`src/rtl/motor_pkg.sv`:
```
// Shared types and constants for the ramp-start speed-level interface.
// Imported by the speed-select FSM and by the PWM ramp consumer.
package motor_pkg;

  localparam int DUTY_W    = 7;
  localparam int PWM_STEPS = 100;

  localparam logic [DUTY_W-1:0] DUTY_0   = 7'd0;
  localparam logic [DUTY_W-1:0] DUTY_30  = 7'd30;
  localparam logic [DUTY_W-1:0] DUTY_50  = 7'd50;
  localparam logic [DUTY_W-1:0] DUTY_100 = 7'd100;

  typedef enum logic [1:0] {
    IDLE,
    RAMP_UP,
    RAMP_DOWN,
    HOLD
  } state_e;

  // Ramp state implied by a duty/target pair.
  function automatic state_e classify(input logic [DUTY_W-1:0] duty,
                                      input logic [DUTY_W-1:0] target);
    if (duty < target)
      return RAMP_UP;
    else if (duty > target)
      return RAMP_DOWN;
    else if (target == DUTY_0)
      return IDLE;
    else
      return HOLD;
  endfunction

endpackage

```
`src/rtl/motor_pwm_rampa_pwm_gen.sv`:
```
// PWM generator: prescaler, 0..99 phase counter and a duty copy that is
// refreshed only at the phase wrap so every PWM period is whole.
module pwm_gen
  import motor_pkg::*;
#(
  parameter int PRESCALE = 1
) (
  input  logic              clk,
  input  logic              reset,
  input  logic [DUTY_W-1:0] duty,
  output logic              pwm_out
);

  localparam int PW = (PRESCALE > 1) ? $clog2(PRESCALE) : 1;

  logic [PW-1:0]     presc_reg;
  logic [DUTY_W-1:0] phase_reg;
  logic [DUTY_W-1:0] duty_latched_reg;
  logic              tick;
  logic              wrap;

  assign tick = (presc_reg == PW'(PRESCALE - 1));
  assign wrap = tick && (phase_reg == DUTY_W'(PWM_STEPS - 1));

  always_ff @(posedge clk or posedge reset) begin
    if (reset) begin
      presc_reg        <= '0;
      phase_reg        <= '0;
      duty_latched_reg <= '0;
    end else begin
      presc_reg <= tick ? '0 : presc_reg + 1'b1;
      if (tick)
        phase_reg <= wrap ? '0 : phase_reg + 1'b1;
      if (wrap)
        duty_latched_reg <= duty;
    end
  end

  // Phase never exceeds 99, so duty 100 is constant high and duty 0 constant low.
  assign pwm_out = (phase_reg < duty_latched_reg);

endmodule

```
`src/rtl/motor_pwm_rampa.sv`:
```
// Speed-command consumer: decodes one-hot speed commands into a duty target
// and slew-limits the duty in both directions before driving the PWM stage.
module motor_pwm_rampa
  import motor_pkg::*;
#(
  parameter int PRESCALE    = 1,
  parameter int STEP_CYCLES = 4
) (
  input  logic              clk,
  input  logic              reset,
  input  logic              in_30,
  input  logic              in_50,
  input  logic              in_100,
  output logic              pwm_out,
  output logic [DUTY_W-1:0] duty,
  output logic              at_target,
  output logic              cmd_error
);

  localparam int TW = (STEP_CYCLES > 1) ? $clog2(STEP_CYCLES) : 1;
  localparam logic [TW-1:0] TIMER_LAST = TW'(STEP_CYCLES - 1);

  logic [2:0]        cmd_reg;
  logic [DUTY_W-1:0] target_reg, target_next;
  logic [DUTY_W-1:0] duty_reg, duty_next;
  logic [TW-1:0]     timer_reg, timer_next;
  state_e            state_reg, state_next;
  logic              multi_cmd;

  // Commands are registered first; the target follows from the registered copy.
  assign multi_cmd = ((cmd_reg & (cmd_reg - 3'd1)) != 3'd0);

  always_comb begin
    target_next = target_reg;
    case (cmd_reg)
      3'b000:  target_next = DUTY_0;
      3'b001:  target_next = DUTY_30;
      3'b010:  target_next = DUTY_50;
      3'b100:  target_next = DUTY_100;
      default: target_next = target_reg;
    endcase
  end

  // Step direction follows the incoming target, so a terminal count that
  // coincides with a target change steps toward the new target (or not at all).
  always_comb begin
    duty_next  = duty_reg;
    timer_next = '0;
    if (state_reg == RAMP_UP || state_reg == RAMP_DOWN) begin
      if (timer_reg == TIMER_LAST) begin
        timer_next = '0;
        if (duty_reg < target_next)
          duty_next = duty_reg + 1'b1;
        else if (duty_reg > target_next)
          duty_next = duty_reg - 1'b1;
      end else begin
        timer_next = timer_reg + 1'b1;
      end
    end
    state_next = classify(duty_next, target_next);
  end

  always_ff @(posedge clk or posedge reset) begin
    if (reset) begin
      cmd_reg    <= '0;
      target_reg <= '0;
      duty_reg   <= '0;
      timer_reg  <= '0;
      state_reg  <= IDLE;
    end else begin
      cmd_reg    <= {in_100, in_50, in_30};
      target_reg <= target_next;
      duty_reg   <= duty_next;
      timer_reg  <= timer_next;
      state_reg  <= state_next;
    end
  end

  assign duty      = duty_reg;
  assign at_target = (duty_reg == target_reg);
  assign cmd_error = multi_cmd;

  pwm_gen #(
    .PRESCALE(PRESCALE)
  ) u_pwm_gen (
    .clk    (clk),
    .reset  (reset),
    .duty   (duty_reg),
    .pwm_out(pwm_out)
  );

endmodule

```
`config.mk`:
```
export PLATFORM = asap7
export DESIGN_NAME = motor_pwm_rampa
export DESIGN_NICKNAME = d
export VERILOG_FILES = /design/src/rtl/motor_pkg.sv /design/src/rtl/motor_pwm_rampa_pwm_gen.sv /design/src/rtl/motor_pwm_rampa.sv
export SDC_FILE = /design/constraint.sdc
export NUM_CORES = 1
export LEC_CHECK = 0
export BUFFER_PORTS_ARGS = -buffer_cell BUFx2_ASAP7_75t_R
export CORE_AREA = 2.5 2.5 13.4 14.7
export CORNER = TC
export DETAILED_ROUTE_END_ITERATION = 8
export DIE_AREA = 0 0 15.9 17.2
export GPL_TIMING_DRIVEN = 1
export SYNTH_ARGS = -nofsm -noshare
export SYNTH_HDL_FRONTEND = slang
export SYNTH_SLANG_ARGS = --single-unit
```
`constraint.sdc`:
```
# times in ps, capacitances in fF
create_clock -name clk -period 480 [get_ports clk]
set_clock_uncertainty 15 [all_clocks]
set_input_delay 0 -clock clk [delete_from_list [all_inputs] [get_ports clk]]
set_output_delay 0 -clock clk [all_outputs]
set_load 2 [all_outputs]
```
==> results of run 1 <==
layout make-up:
class	count	share of cell area, %
Multi-Input combinational cell	191	45.1
Sequential cell	35	26.4
Timing Repair Buffer	93	16.1
Tap cell	88	5.10
Tie cell	35	3.04
Inverter	29	2.84
Clock buffer	6	1.16
Clock inverter	2	0.290
worst max-delay path: cells and delay by family, from the launching register on:
kind	cells	cell delay [ps]
simple gates	6	159
buf+inv	3	80
compound gates	5	147
flops	1	68
where the power goes:
group          switching (W)  internal, W  leakage [nW]
Clock              0.0000309    0.0000226         0.819
Combinational       0.000144     0.000169          32.4
Sequential         0.0000157    0.0000848          5.80
layer usage:
layer  share of wire (%)  global-route usage (%)  wire length, um  vias up
M1                     -                       -                -     1137
M2                    38                    7.80              309     1611
M3                    54                    8.15              443      105
M4                   7.4                    1.31               61       12
M5                  0.85                   0.474                7        0
M6                     0                       0                0        0
M7                     0                       0                0        -
per-stage QoR:
| step | setup WS [ps] | instance area (sq um) |
|---|---|---|
| 2_1_floorplan | -14.3 | 39.5 |
| 3_3_place_gp | -14.2 | 46.8 |
| 3_5_place_dp | -19.2 | 46.8 |
| 4_1_cts | -10.0 | 49.7 |
| 5_1_grt | -21.1 | 50.3 |
| 6_report | -8.30 | 50.3 |
worst min path at each step:
stage | startpoint | to | slack, ps | cells past startpoint
2_1_floorplan | in_30 | cmd_reg[0]$_DFF_PP0_ | -25 | 0
3_3_place_gp | in_100 | cmd_reg[2]$_DFF_PP0_ | -9 | 1
3_5_place_dp | in_100 | cmd_reg[2]$_DFF_PP0_ | -9 | 1
4_1_cts | in_100 | cmd_reg[2]$_DFF_PP0_ | 12 | 6
5_1_grt | in_50 | cmd_reg[1]$_DFF_PP0_ | 14 | 6
6_report | reset | u_pwm_gen.phase_reg[2]$_DFF_PP0_ | 11 | 6
cells in the mapped netlist, drive strengths merged (2+ instances only):
cell,n,area [sq um]
DFFASRHQN,35,13.3
INV,29,1.43
NAND2,26,2.27
XNOR2,19,3.08
AND2,15,1.31
OR3,15,1.31
AO21,13,1.14
OA21,13,1.33
BUF,10,1.04
OAI21,9,1.05
AND3,8,0.700
MAJ,7,0.919
NOR2,7,0.612
AO32,6,0.729
AO211,5,1.17
AOI21,5,0.583
OR4,5,0.510
XOR2,5,0.802
AND4,4,0.408
OR2,4,0.350
AO31,3,0.700
NOR3,3,0.481
OA211,3,0.350
OA22,3,0.437
AND5,2,0.233
AO22,2,0.292
NAND3,2,0.321
OR5,2,0.233
repair_timing:
item | in CTS | in global routing
hold buffers | 18 | 0
resized for setup | 7 | 3
setup buffers | 5 | 3
hold endpoints to repair | 38 | 0
pin swaps | 6 | 5
endpoints found under the setup margin | 2 | 2
gates cloned | 1 | 0
cells by family (layout without fill, tap and decap cells):
family | count (synthesis) | count (layout) | share of synthesized area, %
compound gates | 67 | 67 | 22.9
xor+xnor | 24 | 24 | 10.2
fa+ha+maj | 7 | 7 | 2.42
buf+inv | 39 | 130 | 6.48
flops | 35 | 35 | 34.9
other cells | 1 | 35 | 0.115
simple gates | 93 | 93 | 23.0
==> impl_metrics.csv, run 1 <==
group,metric,value,unit
grt,grt_pass1_wl,1330,um
critical_path,reg2reg_depth,14,
outcome,status,"finished with violations",
logic_synthesis,syn_area,38.0,sq um
logic_synthesis,seq_area_frac_synth,34.9,%
logic_synthesis,synthCells,266,
routing,routed_wl,821,um
logic_synthesis,synth.avg_cell_area,0.143,sq um
placement,dp.cells,444,
placement,place_congestion,0.576,
outcome,violations,"negative setup slack",
cells_and_area,final_common_cell,"BUFx3",
logic_synthesis,synth_cell_types,41,
cells_and_area,fillers,647,
grt,first_global_vias,2696,
critical_path,worstSetupEndpointType,"register",
floorplanning,rows,44,
grt,grt-ovfl-total,0,
hold_path,min_path_type,"in2async",
clock_network,cts_tree,"built",
clock_network,clk_pin_slew,24,ps
job,drv_cap,0,
sta,totalNegativeSetupSlack,-10.5,ps
clock_network,clock_sinks,35,
cells_and_area,fin_cells,479,
routing,drt_first_pass_iters,4,
floorplanning,dieArea,273,sq um
critical_path,reg2reg_setup_slack,-8,ps
routing,drc,0,
cells_and_area,area_growth,32.3,%
floorplanning,die_h,17.2,um
routing,vias_per_cell,5.98,
sta,max_freq,2050,MHz
placement,hpwl,662,um
floorplanning,core,129,sq um
critical_path,crit_chain,"BUFx6f, AND2x4, AO21x2, BUFx3, NAND2x1, AO32x2, OAI21x1, BUFx3, AO31x2, AO21x2, AND3x1, OR5x1, OR4x1, NAND2x1",
logic_synthesis,ys_warn_count,1,
critical_path,cpPeakStageDelay,68,ps
floorplanning,die_w,15.9,um
cells_and_area,fin_util,39.0,%
clock_network,clock_latency,56,ps
cells_and_area,seq_area,13.3,sq um
critical_path,critical_path_class,"reg2reg",
clock_network,cts_buffer_depth,2,
clock_network,htreeDepth,2,
routing,ant_nets,0,
critical_path,crit-reg2reg-launch,"cmd_reg[0]$_DFF_PP0_",
sta,relSlewSlack,55.3,%
critical_path,cp_slowest_cell,"DFFASRHQNx1",
logic_synthesis,synthFlopType,"DFFASRHQNx1",
floorplanning,io_pins,15,
cells_and_area,final_cell_mix,"BUFx3, DFFASRHQNx1, TIEHIx1",
sta,setup_ws,-8.30,ps
critical_path,arrival,513,ps
placement,numPortBuffers,14,
sta,min_period_over_period,102,%
critical_path,reg2reg_to,"state_reg[0]$_DFF_PP0_",
sta,drv_slew,0,
logic_synthesis,ys_ff_latch,35,
grt,grt_max_degree,36,
power,p_leak,39.0,nW
sta,period_needed,488,ps
clock_network,numCtsBuffers,5,
logic_synthesis,synthArstFlopShare,100,%
critical_path,cp-endpoint,"state_reg[0]$_DFF_PP0_",
power,irDropWorstVdd,0.00196,V
sta,tightest_slew,143,ps
sta,rsz0062_at_grt,"yes",
sta,hold_ws,11.2,ps
routing,initialDrtViolationCount,44,
cells_and_area,layout-drive-gt1-share,49.6,%
power,p_total,0.000467,W
cells_and_area,multi_input_area,22.7,sq um
sta,setup_viol,2,
floorplanning,initial_core_util,29.5,%
sta,hold_viol,0,
power,powerDensity,9290,mW/mm^2
routing,avgRoutedWirePerCell,1.71,um
cells_and_area,diodes,0,
grt,grt.total_usage,3.71,%
critical_path,worstSetupStartpointType,"register",
critical_path,worstPathRequired,504,ps
routing,dr_total_vias,2865,
clock_network,cts_root_buf,"BUFx4",
cells_and_area,nets,395,
critical_path,crit_path_max_fanout,5,
critical_path,crit_start,"cmd_reg[0]$_DFF_PP0_",
Note: power is estimated with default switching activity, not from simulation.
==> run 2, diff against run 1 <==
--- a/config.mk
+++ b/config.mk
@@ -11,6 +11,7 @@
 export DETAILED_ROUTE_END_ITERATION = 8
 export DIE_AREA = 0 0 15.9 17.2
 export GPL_TIMING_DRIVEN = 1
+export MAX_ROUTING_LAYER = M5
 export SYNTH_ARGS = -nofsm -noshare
 export SYNTH_HDL_FRONTEND = slang
 export SYNTH_SLANG_ARGS = --single-unit
==> impl_metrics.csv, run 2 (synthesis gave the netlist of run 1 again) <==
group,metric,value,unit
floorplanning,initial_core_util,29.5,%
routing,m2_length,306,um
sta,totalNegativeSetupSlack,-13.2,ps
grt,grt_max_degree,36,
power,irDropWorstVdd,0.00204,V
power,powerDensity,9360,mW/mm^2
routing,dr_total_vias,2913,
critical_path,crit_path_max_fanout,7,
outcome,violations,"negative setup slack",
critical_path,arrival,513,ps
clock_network,clock_sinks,35,
routing,initialDrtViolationCount,52,
sta,hold_viol,0,
placement,numPortBuffers,14,
power,p_leak,39.2,nW
cells_and_area,fin_util,39.2,%
cells_and_area,nets,398,
critical_path,reg2reg_to,"state_reg[0]$_DFF_PP0_",
power,p_total,0.000473,W
clock_network,cts_buffer_depth,2,
floorplanning,core,129,sq um
cells_and_area,final_cell_mix,"BUFx3, DFFASRHQNx1, TIEHIx1",
cells_and_area,diodes,0,
critical_path,worstSetupStartpointType,"register",
clock_network,cts_root_buf,"BUFx4",
grt,first_global_vias,2781,
clock_network,numCtsBuffers,5,
routing,ant_nets,0,
sta,setup_viol,2,
routing,routed_wl,840,um
routing,drt_first_pass_iters,4,
cells_and_area,area_growth,32.8,%
job,drv_cap,0,
routing,vias_per_cell,6.04,
placement,place_congestion,0.635,
outcome,status,"finished with violations",
floorplanning,io_pins,15,
floorplanning,dieArea,273,sq um
critical_path,reg2reg_depth,14,
floorplanning,rows,44,
clock_network,cts_tree,"built",
placement,hpwl,658,um
sta,tightest_slew,143,ps
sta,period_needed,489,ps
critical_path,worstPathRequired,504,ps
grt,grt-ovfl-total,0,
sta,hold_ws,9.10,ps
sta,max_freq,2040,MHz
sta,min_period_over_period,102,%
critical_path,crit-reg2reg-launch,"cmd_reg[1]$_DFF_PP0_",
critical_path,worstSetupEndpointType,"register",
routing,avgRoutedWirePerCell,1.74,um
routing,wl_m4,66,um
routing,drc,0,
cells_and_area,final_common_cell,"BUFx3",
clock_network,htreeDepth,2,
sta,relSlewSlack,55.3,%
sta,rsz0062_at_grt,"yes",
critical_path,critical_path_class,"reg2reg",
grt,grt_pass1_wl,1320,um
grt,grt.total_usage,4.84,%
hold_path,min_path_type,"in2async",
sta,drv_slew,0,
sta,setup_ws,-9.29,ps
floorplanning,die_h,17.2,um
floorplanning,die_w,15.9,um
cells_and_area,layout-drive-gt1-share,49.7,%
clock_network,clk_pin_slew,24,ps
critical_path,reg2reg_setup_slack,-9,ps
clock_network,clock_latency,56,ps
routing,route.m3.wl,459,um
-- run 2: cell count changes in the layout (fill, tap and decap cells not counted), sizes merged --
cell	previous run	this run
BUF	99	102
-- run 2: repair_timing --
action,CTS,global route
setup buffers,10,1
gates cloned,1,0
pin swaps,19,9
hold buffers,18,0
setup endpoints to repair,2,2
endpoints found under the hold margin,38,0
gates resized for setup,7,1
-- run 2: layout make-up --
type,instances,area [sq um]
fill,632,78.5
multi-input combinational,191,22.6
sequential,35,13.3
timing repair buffer,96,8.40
tap,88,2.57
tie,35,1.53
inverter,29,1.43
clock buffer,6,0.583
clock inverter,2,0.146
-- run 2: worst max-delay path, cell delays in order, from the launching register on --
cell         delay [ps]
DFFASRHQNx1          68
BUFx3                30
OA21x2               25
OA22x2               33
XNOR2x2              32
BUFx6f               19
NAND3x2              23
OA31x2               35
AO32x2               32
XNOR2x1              24
BUFx3                21
NOR2x1                9
OR5x1                51
OR4x1                41
NAND2x1              12
-- run 2: metal layers --
metal | vias to the layer above | share of wire, % | track usage, %
M7 | - | 0 | -
M6 | 0 | 0 | -
M5 | 0 | 0.71 | 0.474
M4 | 9 | 7.9 | 1.43
M3 | 108 | 55 | 8.42
M2 | 1652 | 36 | 7.47
M1 | 1144 | - | -
-- run 2: power breakdown --
part | internal (W) | total, W | switching, W | leakage, nW
logic | 0.000174 | 0.000319 | 0.000144 | 32.6
registers | 0.0000848 | 0.000101 | 0.0000159 | 5.80
clock network | 0.0000226 | 0.0000535 | 0.0000309 | 0.819
-- run 2: metrics by stage --
step                      worst slack, ps  area [sq um]  cells
after floorplan                     -14.3          39.5    300
after global placement              -14.2          46.8    444
after detailed placement            -20.0          46.8    444
after CTS                           -8.97          50.4    481
after global routing                -19.9          50.5    482
final                               -9.29          50.5    482
-- run 2: worst max-delay path by stage --
stage,startpoint,end,slack (ps),depth (start not counted)
final,cmd_reg[1]$_DFF_PP0_,state_reg[0]$_DFF_PP0_,-9,14
after global routing,cmd_reg[1]$_DFF_PP0_,state_reg[0]$_DFF_PP0_,-20,14
after CTS,cmd_reg[1]$_DFF_PP0_,state_reg[0]$_DFF_PP0_,-9,13
after detailed placement,cmd_reg[1]$_DFF_PP0_,state_reg[0]$_DFF_PP0_,-20,13
after global placement,cmd_reg[1]$_DFF_PP0_,state_reg[0]$_DFF_PP0_,-14,13
after floorplan,cmd_reg[0]$_DFF_PP0_,state_reg[0]$_DFF_PP0_,-14,13
